<file path="src/rtl/fetch_unit_if.sv">
// Fetch-stage bus: D-stage redirect controls and ROM data in, fetch PC and
// IF/ID register contents out. The fetch unit uses the master side.
interface fetch_if;
  logic        stall;
  logic [1:0]  npc_sel;
  logic        br_taken;
  logic [15:0] D_imm16;
  logic [25:0] D_imm26;
  logic [31:0] D_jr_target;
  logic [31:0] F_ins;
  logic [31:0] F_pc;
  logic [31:0] D_pc;
  logic [31:0] D_ins;
  logic [31:0] D_pc8;
  logic        D_err;
  logic [31:0] fetch_cnt;

  modport master (
    input  stall, npc_sel, br_taken, D_imm16, D_imm26, D_jr_target, F_ins,
    output F_pc, D_pc, D_ins, D_pc8, D_err, fetch_cnt
  );

  modport slave (
    output stall, npc_sel, br_taken, D_imm16, D_imm26, D_jr_target, F_ins,
    input  F_pc, D_pc, D_ins, D_pc8, D_err, fetch_cnt
  );
endinterface

</file>
<file path="src/rtl/fetch_unit.sv">
// Instruction fetch stage plus IF/ID pipeline register. Owns the PC, selects
// the next PC from D-stage redirects (one delay slot, never squashed) and
// flags fetches from outside the instruction ROM.
module fetch_unit #(
  parameter logic [31:0] PC_RESET = 32'h0000_3000,
  parameter int          IM_WORDS = 4096
) (
  input  logic   clk,
  input  logic   reset,
  fetch_if.master bus
);

  localparam logic [31:0] PC_LAST = PC_RESET + 32'(4 * IM_WORDS) - 32'd4;

  typedef enum logic [1:0] {
    NPC_SEQ = 2'd0,
    NPC_BR  = 2'd1,
    NPC_J   = 2'd2,
    NPC_JR  = 2'd3
  } npc_sel_e;

  logic [31:0] F_pc_q, F_pc_d;
  logic [31:0] D_pc_q, D_pc_d;
  logic [31:0] D_ins_q, D_ins_d;
  logic        D_err_q, D_err_d;
  logic [31:0] cnt_q, cnt_d;

  logic        F_err;
  logic [31:0] pc4;
  logic [31:0] br_target;
  logic [31:0] npc;

  // Illegal fetch: misaligned or outside the ROM window.
  assign F_err = (F_pc_q[1:0] != 2'b00) || (F_pc_q < PC_RESET) || (F_pc_q > PC_LAST);

  assign pc4       = F_pc_q + 32'd4;
  assign br_target = D_pc_q + 32'd4 + {{14{bus.D_imm16[15]}}, bus.D_imm16, 2'b00};

  // Next-PC select; jr target is used raw so a bad target surfaces as F_err.
  always_comb begin
    npc = pc4;
    unique case (npc_sel_e'(bus.npc_sel))
      NPC_SEQ: npc = pc4;
      NPC_BR:  npc = bus.br_taken ? br_target : pc4;
      NPC_J:   npc = {D_pc_q[31:28], bus.D_imm26, 2'b00};
      NPC_JR:  npc = bus.D_jr_target;
      default: npc = pc4;
    endcase
  end

  // Next state: stall freezes everything, otherwise advance F into D.
  always_comb begin
    F_pc_d  = F_pc_q;
    D_pc_d  = D_pc_q;
    D_ins_d = D_ins_q;
    D_err_d = D_err_q;
    cnt_d   = cnt_q;
    if (!bus.stall) begin
      F_pc_d  = npc;
      D_pc_d  = F_pc_q;
      D_ins_d = F_err ? 32'd0 : bus.F_ins;
      D_err_d = F_err;
      cnt_d   = cnt_q + 32'd1;
    end
  end

  // PC and IF/ID register; reset loads a nop at the reset PC.
  always_ff @(posedge clk or posedge reset) begin
    if (reset) begin
      F_pc_q  <= PC_RESET;
      D_pc_q  <= PC_RESET;
      D_ins_q <= 32'd0;
      D_err_q <= 1'b0;
      cnt_q   <= 32'd0;
    end else begin
      F_pc_q  <= F_pc_d;
      D_pc_q  <= D_pc_d;
      D_ins_q <= D_ins_d;
      D_err_q <= D_err_d;
      cnt_q   <= cnt_d;
    end
  end

  assign bus.F_pc      = F_pc_q;
  assign bus.D_pc      = D_pc_q;
  assign bus.D_ins     = D_ins_q;
  assign bus.D_pc8     = D_pc_q + 32'd8;
  assign bus.D_err     = D_err_q;
  assign bus.fetch_cnt = cnt_q;

endmodule

</file>
<file path="src/flat_wrapper.sv">
// flat-port wrapper written by rule: the top's interface ports become plain ports
module fetch_unit_flat 
#(
  parameter logic [31:0] PC_RESET = 32'h0000_3000,
  parameter int          IM_WORDS = 4096
)
  (clk, reset, bus_stall, bus_npc_sel, bus_br_taken, bus_D_imm16, bus_D_imm26, bus_D_jr_target, bus_F_ins, bus_F_pc, bus_D_pc, bus_D_ins, bus_D_pc8, bus_D_err, bus_fetch_cnt);
  fetch_if bus_i ();
  input  logic clk;
  input  logic reset;
  input wire logic [$bits(bus_i.stall)-1:0] bus_stall;
  input wire logic [$bits(bus_i.npc_sel)-1:0] bus_npc_sel;
  input wire logic [$bits(bus_i.br_taken)-1:0] bus_br_taken;
  input wire logic [$bits(bus_i.D_imm16)-1:0] bus_D_imm16;
  input wire logic [$bits(bus_i.D_imm26)-1:0] bus_D_imm26;
  input wire logic [$bits(bus_i.D_jr_target)-1:0] bus_D_jr_target;
  input wire logic [$bits(bus_i.F_ins)-1:0] bus_F_ins;
  output wire logic [$bits(bus_i.F_pc)-1:0] bus_F_pc;
  output wire logic [$bits(bus_i.D_pc)-1:0] bus_D_pc;
  output wire logic [$bits(bus_i.D_ins)-1:0] bus_D_ins;
  output wire logic [$bits(bus_i.D_pc8)-1:0] bus_D_pc8;
  output wire logic [$bits(bus_i.D_err)-1:0] bus_D_err;
  output wire logic [$bits(bus_i.fetch_cnt)-1:0] bus_fetch_cnt;
  assign bus_i.stall = bus_stall;
  assign bus_i.npc_sel = bus_npc_sel;
  assign bus_i.br_taken = bus_br_taken;
  assign bus_i.D_imm16 = bus_D_imm16;
  assign bus_i.D_imm26 = bus_D_imm26;
  assign bus_i.D_jr_target = bus_D_jr_target;
  assign bus_i.F_ins = bus_F_ins;
  assign bus_F_pc = bus_i.F_pc;
  assign bus_D_pc = bus_i.D_pc;
  assign bus_D_ins = bus_i.D_ins;
  assign bus_D_pc8 = bus_i.D_pc8;
  assign bus_D_err = bus_i.D_err;
  assign bus_fetch_cnt = bus_i.fetch_cnt;
  fetch_unit #(.PC_RESET(PC_RESET), .IM_WORDS(IM_WORDS)) u_core (.clk(clk), .reset(reset), .bus(bus_i));
endmodule
</file>
<file path="config.mk">
export PLATFORM = ihp-sg13g2
export DESIGN_NAME = fetch_unit_flat
export DESIGN_NICKNAME = d
export VERILOG_FILES = /design/src/rtl/fetch_unit_if.sv /design/src/rtl/fetch_unit.sv /design/src/flat_wrapper.sv
export SDC_FILE = /design/constraint.sdc
export NUM_CORES = 1
export LEC_CHECK = 0
export ABC_AREA = 1
export BUFFER_PORTS_ARGS = -buffer_cell sg13g2_buf_4
export CORE_AREA = 22 22 230 233
export CTS_BUF_LIST = sg13g2_buf_4 sg13g2_buf_8
export CTS_CLUSTER_SIZE = 5
export DETAILED_ROUTE_END_ITERATION = 7
export DIE_AREA = 0 0 252 255
export GPL_ROUTABILITY_DRIVEN = 1
export GPL_TIMING_DRIVEN = 1
export PLACE_DENSITY_LB_ADDON = 0.15
export SETUP_SLACK_MARGIN = 0.1
export SLEW_MARGIN = 40
export SYNTH_ARGS = -nofsm -noshare
export SYNTH_HDL_FRONTEND = slang
export SYNTH_SLANG_ARGS = --single-unit
</file>
<file path="constraint.sdc">
create_clock -name clk -period 6.3 [get_ports clk]
set_clock_uncertainty 0.15 [all_clocks]
set_input_delay 0.63 -clock clk [delete_from_list [all_inputs] [get_ports clk]]
set_output_delay 0.63 -clock clk [all_outputs]
set_load 0.02 [all_outputs]
</file>
### After elaboration in Yosys (flattened, before gate mapping)

Index checks and enable logic that the tools add are counted.

| storage, ports and cells | value |
|---|---|
| word-level logic and storage cells | 22 |
| register bits | 129 |

| cells by class | value |
|---|---|
| reduce and logical (&&, ||, !) cells | 4 |
| $add $sub $neg | 5 |
| equality and inequality tests | 3 |
| mux-type cells | 3 |
| $lt $le $gt $ge | 2 |

Operators by type and width:

| cell | number |
|---|---|
| case mux 32 bit (4 select lines) | 1 |
| adder 32 x 3 -> 32 bit (second input constant) | 2 |
| two-way mux 32 bit | 2 |
| adder 32 x 1 -> 32 bit (second input constant) | 1 |
| adder 32 bit | 1 |
| adder 32 x 4 -> 32 bit (second input constant) | 1 |
| > comparator 32 x 15 -> 1 bit (second input constant) | 1 |
| less-than comparator 32 x 14 -> 1 bit (second input constant) | 1 |
| equality test 2 bit (second input constant) | 2 |
| equality test 2 x 1 -> 1 bit (second input constant) | 1 |
| logical NOT 2 bit | 1 |
| logical OR 1 bit | 2 |
| nonzero test 2 bit | 1 |

### Logic depth before layout (Yosys ltp)

Gate-level depths: netlist of run 1.

| depth | value |
|---|---|
| depth after elaboration | 4 |
| gate-level depth with buffers | 31 |
| mapped depth without buffers | 31 |

### Least setup slack after synthesis of run 1

Ideal clock, no wire load.

| timing path | value |
|---|---|
| path type | register to output |
| start | register u_core.D_pc_q[4] (netlist: u_core.bus.D_pc[4]) |
| end | output bus_D_pc8[31] |
| path slack | 2.974 ns |
| arrival | 2.546 ns |
| buffers on the path | 1 |
| required time | 5.520 ns |
| stages on the path, launching flop included | 27 |
| cells stage by stage | dfrbpq_1 buf_8 nand2_1 nor2b_2 nand2_2 nor3_2 nand2_1 nor2b_2 nand2_2 nor2_1 inv_2 nor3_2 nand2_2 nor2b_1 and2_1 nand2_1 nor2_2 nand2_1 nor2b_2 nand2_2 nor3_2 nand2_1 nor2b_2 nand3_1 nor2_2 nand2_1 xnor2_1 |

| on the way | value |
|---|---|
| longest elaborated chain between the ends | 1 |

Ends and longest elaborated chain:

| element | line | source |
|---|---|---|
| start, declared | fetch_unit.sv:23 | `logic [31:0] D_pc_q, D_pc_d;` |
| start signal, assigned | fetch_unit.sv:77 | `D_pc_q <= D_pc_d;` |
| adder 32 x 4 -> 32 bit | fetch_unit.sv:87 | `assign bus.D_pc8 = D_pc_q + 32'd8;` |
| end, declared | flat_wrapper.sv:21 | `output wire logic [$bits(bus_i.D_pc8)-1:0] bus_D_pc8;` |

Every way passes these cells.

### Worst setup path in the final report of run 1

Same ends and word-level chain as after synthesis.

==> metrics.txt, run 1 <==
status=finished, violations left; failing checks=max-fanout violations; Area growth, synth to finish=31.7%; Worst VDD drop=4.36 mV; worst-margin pin slew=506 ps; vias=7,765; Post-DRT Antenna Nets=0; Tap Count=0; Layout Nets=1,478; max-fanout violation count=1; DRT Pass-1 Iters=4; CP Max Fanout=6; flops & latches, synth=129; post-route setup slack=2120 ps; Crit path required time=5520 ps; Leak=1590 nW; Vias/cell=5.69; register area share after synthesis=0.422; half-perimeter wire length after placement=34,400 um; total power=2.78 mW; Horiz. Die Dim=252 um; Resized Gates After CTS=0; Peak Freq=239 MHz; minimum clock period=4180 ps; CTS tree=done; post-CTS setup repair buffer count=0; final core occ=0.457; setup violators final=0; post-synthesis cell area=15,000 sq um; antenna cells=0; clock root cell=buf_8; core footprint=43,200 sq um; worst-skew pair later-pin latency=300 ps; Avg Inst Size Synth=14.4 sq um; RSZ-0062 raised after global routing=false; Place WS=2390 ps; sum of buffers and inverters on the critical path=2; PwrDens=141 nW/um^2; total routed wirelength=41,900 um; Final Cycle Share=0.664; I/O pins=273; max-capacitance violation count=0; vias in the first global route=8,446; Syn Inst Count=1,039; ranking of synthesized cells by area=dfrbpq_1 42%, xnor2_1 7.4%, nand2_1 7.2%; initial DRC count=347; first-pass GRT wire length=62,400 um; chip height=255 um; syn nets=1,151; Inserted Clock Buffers=49; most common cell in the netlist=nand2_1; Pins Over Slew Limit=0; largest net degree at the start of global routing=17; PortBufs=272; Overall Global Routing Usage=0.0861; Reg clk slew, reported paths=30 ps; Hold Buf Count CTS=0; TNS Setup=0 ps; crit path DAT=3400 ps; Primary FF master, synth=dfrbpq_1; Hold Path Class=reg -> reg; slowest CP cell=dfrbpq_1; Clock Tree Buf Depth=3; CTS Sinks=129; area share of the leading cell type in the synthesized netlist=0.422; H-tree Lvls=5; CP Class=reg -> out; hold_ws=130 ps; max_slew headroom=0.798; largest delay contributor family on the critical path=simple AND/OR/NAND/NOR gates; # DRC=0; initial antenna violation count=0; crit-path max cell delay=250 ps; Hold Vio Cnt, Final=0; detail-routed net length per standard cell=30.7 um; Startpoint Class=register; Starting Density=0.347; GPL Wtd Cong=0.595; row count=55; post-synthesis cell type count=32; top cells by count, synth=148 x nand2_1, 129 x dfrbpq_1, 120 x inv_1, 103 x o21ai_1, 76 x xnor2_1; Yosys top cell by area=dfrbpq_1; CP dominant cell by count=nand2_1; crit end category=primary output; YS warnings=1; share of layout cells above drive strength 1=0.267; gr ovfl total=0; total die area=64,300 sq um
per-stage QoR:
step           cell area (sq um)  std cells
6_report                   19700       1365
5_1_grt                    19700       1365
4_1_cts                    19700       1365
3_5_place_dp               18600       1315
3_3_place_gp               18600       1315
2_1_floorplan              15000       1039
metal layers:
metal	wire length, um	global-route usage
Metal2	20600	0.199
Metal3	20500	0.150
Metal4	717	0
Metal5	25	0
path summary, 6_finish.rpt:
check	startpoint	slack, ps	endpoint	depth (start not counted)
worst max-delay path	u_core.bus.D_pc[4]	2120	bus_D_pc8[31]	26
worst min-delay path	u_core.bus.fetch_cnt[31]	130	u_core.bus.fetch_cnt[31]	1
worst max register to register	u_core.bus.F_pc[2]	3270	u_core.bus.F_pc[31]	26
worst min register to register	u_core.bus.fetch_cnt[31]	130	u_core.bus.fetch_cnt[31]	1
max in group asynchronous	reset	4310	u_core.bus.D_pc[11]	7
min in group asynchronous	reset	400	u_core.bus.D_ins[26]	2
registers in the layout, indices dropped and copies added (netlist names):
register / count
u_core.bus.D_ins: 32
u_core.bus.D_pc: 32
u_core.bus.F_pc: 32
u_core.bus.fetch_cnt: 32
u_core.bus.D_err: 1
placed cells by master (no fill, tap or decap), types with 9 or more instances in the layout:
cell	Yosys	routed
o21ai_1	103	103
and2_1	11	11
inv_1	120	121
a221oi_1	15	15
nor2b_1	52	52
inv_2	9	9
buf_4	3	272
dfrbpq_1	129	129
nand2_2	14	14
nor4_1	16	16
buf_1	35	65
a21o_1	17	17
nor3_1	20	20
a22oi_1	36	36
buf_8	22	49
nand2_1	148	148
nor3_2	9	9
nor2_1	68	68
a21oi_1	48	48
xnor2_1	76	76
xor2_1	29	29
nand3_1	25	25
cell type report:
| cell class | instances | area (sq um) |
|---|---|---|
| fill | 2691 | 23500 |
| multi-input combinational | 720 | 7120 |
| sequential | 129 | 6320 |
| timing repair buffer | 337 | 4420 |
| clock buffer | 49 | 1160 |
| inverter | 129 | 719 |
| clock inverter | 1 | 5.44 |
kinds of logic (layout without fill, tap and decap cells):
| logic type | count (synthesis) | in the layout | synth area share |
|---|---|---|---|
| multiplexers | 2 | 2 | 0.00242 |
| buffers and inverters | 190 | 516 | 0.103 |
| XOR/XNOR | 105 | 105 | 0.102 |
| AND/OR/NAND/NOR | 393 | 393 | 0.224 |
| AO/OA/AOI/OAI | 220 | 220 | 0.147 |
| flip-flops | 129 | 129 | 0.422 |
power breakdown:
group          total, mW  internal, mW  switching, mW
Clock              0.861         0.568          0.291
Sequential          1.29          1.21         0.0798
Combinational      0.626         0.288          0.337
No activity file was read; power rests on OpenSTA's default activity.
==> inputs of run 2 (changes only) <==
- ABC_AREA: 1 -> 0
- CORE_AREA: 22 22 230 233 -> 22 22 237 240
- DIE_AREA: 0 0 252 255 -> 0 0 259 262
- clock period: 6.3 -> 3.35 ns (I/O delays scaled with it)
==> run 2 against run 1 <==
- the flow still finishes with violations (max-fanout violations)
- design area increased by 6.5%
- non-clock buffer count increased by 35
- power increased by 99%
- critical endpoint is now bus_D_pc8[30]
- largest power group unchanged
==> metrics.txt, run 2 <==
status=finished, violations left; failing checks=max-fanout violations; worst hold start=bus_F_ins[31]; vias=8,445; ranking of synthesized cells by area=dfrbpq_1 39%, xnor2_1 8.0%, mux2_1 6.7%; Switching Fraction=0.265; Syn Inst Count=1,076; crit-path max cell delay=260 ps; I/O pins=273; Reg clk slew, reported paths=20 ps; setup violators final=0; chip height=262 um; Clock Tree Buf Depth=3; detail-routed net length per standard cell=32.7 um; post-synthesis cell area=16,000 sq um; critical path, cell by cell=and4_1 > and4_1 > and2_1 > nand3_1 > nor2_2 > and4_2 > nand2_2 > nor4_2 > buf_8 > nand4_1 > xnor2_1 > buf_4; Pint=4.05 mW; CP Class=reg -> out; Pins Over Slew Limit=0; post-synthesis cell type count=31; most common cell after layout, fill and taps aside=buf_4; Avg Inst Size Synth=14.9 sq um; max_slew headroom=0.714; Placed Cells=1,339; largest delay contributor family on the critical path=simple AND/OR/NAND/NOR gates; Primary FF master, synth=dfrbpq_1; Leak=1710 nW; clock root cell=buf_8; DRT Pass-1 Iters=5; initial antenna violation count=0; PwrDens=263 nW/um^2; Tap Count=0; row count=57; CP dominant cell by count=and4_1; total die area=67,900 sq um; Hold Path Class=in -> reg; max-fanout violation count=1; Post-DRT Antenna Nets=0; post-place instance area=19,800 sq um; H-tree Lvls=5; syn nets=1,188; total routed wirelength=45,400 um; vias in the first global route=8,943; Peak Freq=341 MHz; Inserted Clock Buffers=49; Flop pwr share=0.450; max-capacitance violation count=0; crit path DAT=2450 ps; Final Cycle Share=0.876; Layout Cells excl Fill=1,391; design area=21,000 sq um; top cells by count, synth=129 x dfrbpq_1, 100 x nand2_1, 96 x buf_1, 88 x xnor2_1, 81 x o21ai_1; Startpoint Class=register; Hold Vio Cnt, Final=0; Comb power frac=0.261; Layout Nets=1,504; sum of buffers and inverters on the critical path=2; P_sw=1.46 mW; # DRC=0; worst setup path start=u_core.bus.D_pc[6]; worst-margin pin slew=717 ps; crit end category=primary output; PortBufs=272; slowest CP cell=and4_2; most common cell in the netlist=dfrbpq_1; reg-to-reg startpoint=u_core.bus.fetch_cnt[0]; TNS Setup=0 ps; CTS tree=done; gr ovfl total=0; half-perimeter wire length after placement=37,200 um; Vias/cell=6.07; worst-skew pair later-pin latency=310 ps; Crit path required time=2860 ps; most frequent cells in the layout=272 x buf_4, 128 x dfrbpq_1, 99 x nand2_1, 97 x buf_1, 88 x xnor2_1; area share of the leading cell type in the synthesized netlist=0.395; YS warnings=1; flops & latches, synth=129; Worst VDD drop=4.76 mV; register area share after synthesis=0.395; GPL Wtd Cong=0.595; largest net degree at the start of global routing=17; share of layout cells above drive strength 1=0.239; Yosys top cell by area=dfrbpq_1; core footprint=46,200 sq um; Horiz. Die Dim=259 um; Clock Power Share=0.289; antenna cells=0; Starting Density=0.346; CP Max Fanout=8; Area growth, synth to finish=31.3%; Overall Global Routing Usage=0.0873; first-pass GRT wire length=66,700 um; CTS Sinks=129; initial DRC count=430; minimum clock period=2930 ps; RSZ-0062 raised after global routing=false
==> run 2: path summary, 6_finish.rpt <==
path	slack, ps	cells past startpoint	endpoint
max reg2reg	800	10	u_core.bus.fetch_cnt[31]
max	420	12	bus_D_pc8[30]
min in group asynchronous	370	3	u_core.bus.F_pc[31]
min reg2reg	130	1	u_core.bus.fetch_cnt[31]
max in group asynchronous	2090	5	u_core.bus.D_pc[11]
min	60	3	u_core.bus.D_ins[31]
==> run 2: power by group through the flow <==
stage / sequential [mW] / combinational (mW) / clock (mW)
final: 2.48 / 1.44 / 1.59
after CTS: 2.48 / 1.46 / 1.61
after global routing: 2.50 / 1.57 / 1.69
after detailed placement: 2.50 / 1.45 / 0
after floorplan: 2.51 / 0.802 / 0
after global placement: 2.49 / 1.45 / 0
==> run 2: layer usage <==
metal	vias up	wire length (um)	track usage	part of all wire
Metal4	0	987	0.000510	0.022
Metal1	4420	-	-	-
Metal5	-	0	0	0
Metal2	3913	22800	0.203	0.50
Metal3	112	21600	0.150	0.48
==> run 2: area by class of cell <==
type | instances | area (sq um)
inverters | 66 | 359
clock inverters | 1 | 5.44
flip-flops and latches | 129 | 6320
clock buffers | 49 | 1160
repair buffers | 372 | 4690
multi-input cells | 774 | 8480
fillers | 2854 | 25200
==> run 2: through the flow <==
stage                     setup WS, ps  hold WS [ps]  utilization  power, mW
after floorplan                    451           168            -       3.31
after global placement             399           124        0.429       3.94
after detailed placement           369           129        0.429       3.95
after CTS                          150          32.4        0.454       5.56
after global routing               149          13.6        0.455       5.76
final                              416          62.6        0.455       5.52
==> run 2: what timing repair did <==
item / in CTS / in global routing
setup buffers: 1 / 1
gates resized for setup: 0 / 4
pin swaps: 1 / 1
hold buffers: 0 / 0
endpoints found under the setup margin: 2 / 5
==> run 2: kinds of logic after synthesis <==
group,after synthesis,synth area share
compound gates,231,0.149
xor+xnor,126,0.114
buf+inv,173,0.0759
flops,129,0.395
mux,59,0.0669
simple gates,358,0.198
==> run 2: worst reg2reg max path: stages, from the launching register on <==
cell,delay (ps)
dfrbpq_1,200
nor2b_2,170
and4_1,230
and4_1,290
and4_1,260
and4_2,230
and4_1,230
and4_1,240
and4_2,220
nand3_1,100
xnor2_1,100
==> inputs of run 3 (changes only) <==
- REMOVE_ABC_BUFFERS: default -> 1
==> run 3 against run 2 <==
- the flow still finishes with violations (max-fanout violations)
- critical endpoint unchanged
- setup slack got worse by 97 ps
- clock-buffer cell count did not move
- maximum frequency shrank 3.2%
- die area unchanged
- highest routed layer is now Metal5
- sequential cell count unchanged
- power is 0.20% lower
- largest power group unchanged
- first-iteration DRC count is 5.6% higher
- wire length is 1.4% lower
- sequential power is essentially flat
- hold slack hardly changed
- sequential share of layout area about the same
==> metrics.txt, run 3 (synthesized netlist as in run 2, its figures left out) <==
crit end category=primary output; initial DRC count=454; Pins Over Slew Limit=0; Area growth, synth to finish=31.3%; Placed Cells=1,337; detail-routed net length per standard cell=32.3 um; row count=57; CTS Sinks=129; GPL Wtd Cong=0.588; TNS Setup=0 ps; Reg clk slew, reported paths=30 ps; Inserted Clock Buffers=49; Peak Freq=330 MHz; post-route setup slack=319 ps; Tap Count=0; CP Class=reg -> out; Post-DRT Antenna Nets=0; core footprint=46,200 sq um; sum of buffers and inverters on the critical path=3; I/O pins=273; CTS tree=done; Multi-input gate area=8470 sq um; RSZ-0062 raised after global routing=false; initial antenna violation count=0; worst-margin pin slew=621 ps; worst-skew pair later-pin latency=300 ps; Final Cycle Share=0.905; Clock Tree Buf Depth=3; PwrDens=262 nW/um^2; vias in the first global route=8,764; Vias/cell=5.99; failing checks=max-fanout violations; Place WS=330 ps; crit path DAT=2550 ps; vias=8,321; max_slew headroom=0.752; setup violators final=0; routed wl Metal4=618 um; max-capacitance violation count=0; FF/Latch Area=6320 sq um; Hold Buf Count CTS=0; hold_ws=62.9 ps; Reg2Reg Setup Slack=800 ps; Worst VDD drop=3.18 mV; critical path, cell by cell=and4_1 > and4_1 > and2_1 > nand3_1 > buf_4 > nor2_2 > and4_2 > nand2_1 > nor4_2 > buf_8 > nand4_1 > xnor2_1 > buf_4; Layout Cells excl Fill=1,390; largest net degree at the start of global routing=17; CP Max Fanout=8; gr ovfl total=0; first-pass GRT wire length=65,700 um; Overall Global Routing Usage=0.0860; Horiz. Die Dim=259 um; Leak=1710 nW; post-place instance area=19,800 sq um; antenna cells=0; Hold Path Class=in -> reg; total power=5.51 mW; # DRC=0; slowest CP cell=dfrbpq_1; minimum clock period=3030 ps; max-fanout violation count=1; Metal2 wire length=22,800 um; Layout Nets=1,503; share of layout cells above drive strength 1=0.237; final core occ=0.454; clock root cell=buf_8; most frequent cells in the layout=273 x buf_4, 128 x dfrbpq_1, 100 x nand2_1, 97 x buf_1, 88 x xnor2_1; Starting Density=0.346; largest delay contributor family on the critical path=simple AND/OR/NAND/NOR gates; total routed wirelength=44,800 um; most common cell after layout, fill and taps aside=buf_4; chip height=262 um; Startpoint Class=register; routed wl Metal3=21,400 um; status=finished, violations left; design area=21,000 sq um; total die area=67,900 sq um; half-perimeter wire length after placement=36,900 um; H-tree Lvls=5; crit-path max cell delay=280 ps; DRT Pass-1 Iters=4; Hold Vio Cnt, Final=0; Crit path required time=2860 ps; FILL cells=2,847; PortBufs=272
-- run 3: power by group --
part,internal [mW],total [mW],switching [mW]
Sequential,2.31,2.49,0.173
Clock,1.07,1.60,0.528
Combinational,0.667,1.42,0.753
-- run 3: what timing repair did --
action                                 4_1_cts  5_1_grt
endpoints found under the hold margin        0        0
resized for setup                            0        3
gates cloned                                 0        0
pin swaps                                    1        0
setup buffers                                2        1
setup endpoints to repair                    5        5
-- run 3: worst min-delay path: stages --
cell and delay, ps:
buf_4 60, a22oi_1 50, inv_1 30
-- run 3: path summary, 6_finish.rpt --
check	start	endpoint	depth (start not counted)
max	u_core.bus.D_pc[3]	bus_D_pc8[30]	13
min	bus_F_ins[31]	u_core.bus.D_ins[31]	3
max reg2reg	u_core.bus.fetch_cnt[0]	u_core.bus.fetch_cnt[31]	10
min reg2reg	u_core.bus.fetch_cnt[0]	u_core.bus.fetch_cnt[0]	1
max in group asynchronous	reset	u_core.bus.F_pc[13]	5
min in group asynchronous	reset	u_core.bus.F_pc[27]	3
-- run 3: metal layers --
metal | track usage | vias to the layer above | part of all wire
Metal1 | - | 4412 | -
Metal2 | 0.200 | 3804 | 0.51
Metal3 | 0.149 | 102 | 0.48
Metal4 | 0 | 3 | 0.014
Metal5 | 0 | - | 0.00027
-- run 3: final cells by class --
cell class | instances | area share
timing repair buffer | 371 | 0.223
multi-input combinational | 774 | 0.403
inverter | 66 | 0.0171
clock inverter | 1 | 0.000259
sequential | 129 | 0.301
clock buffer | 49 | 0.0550
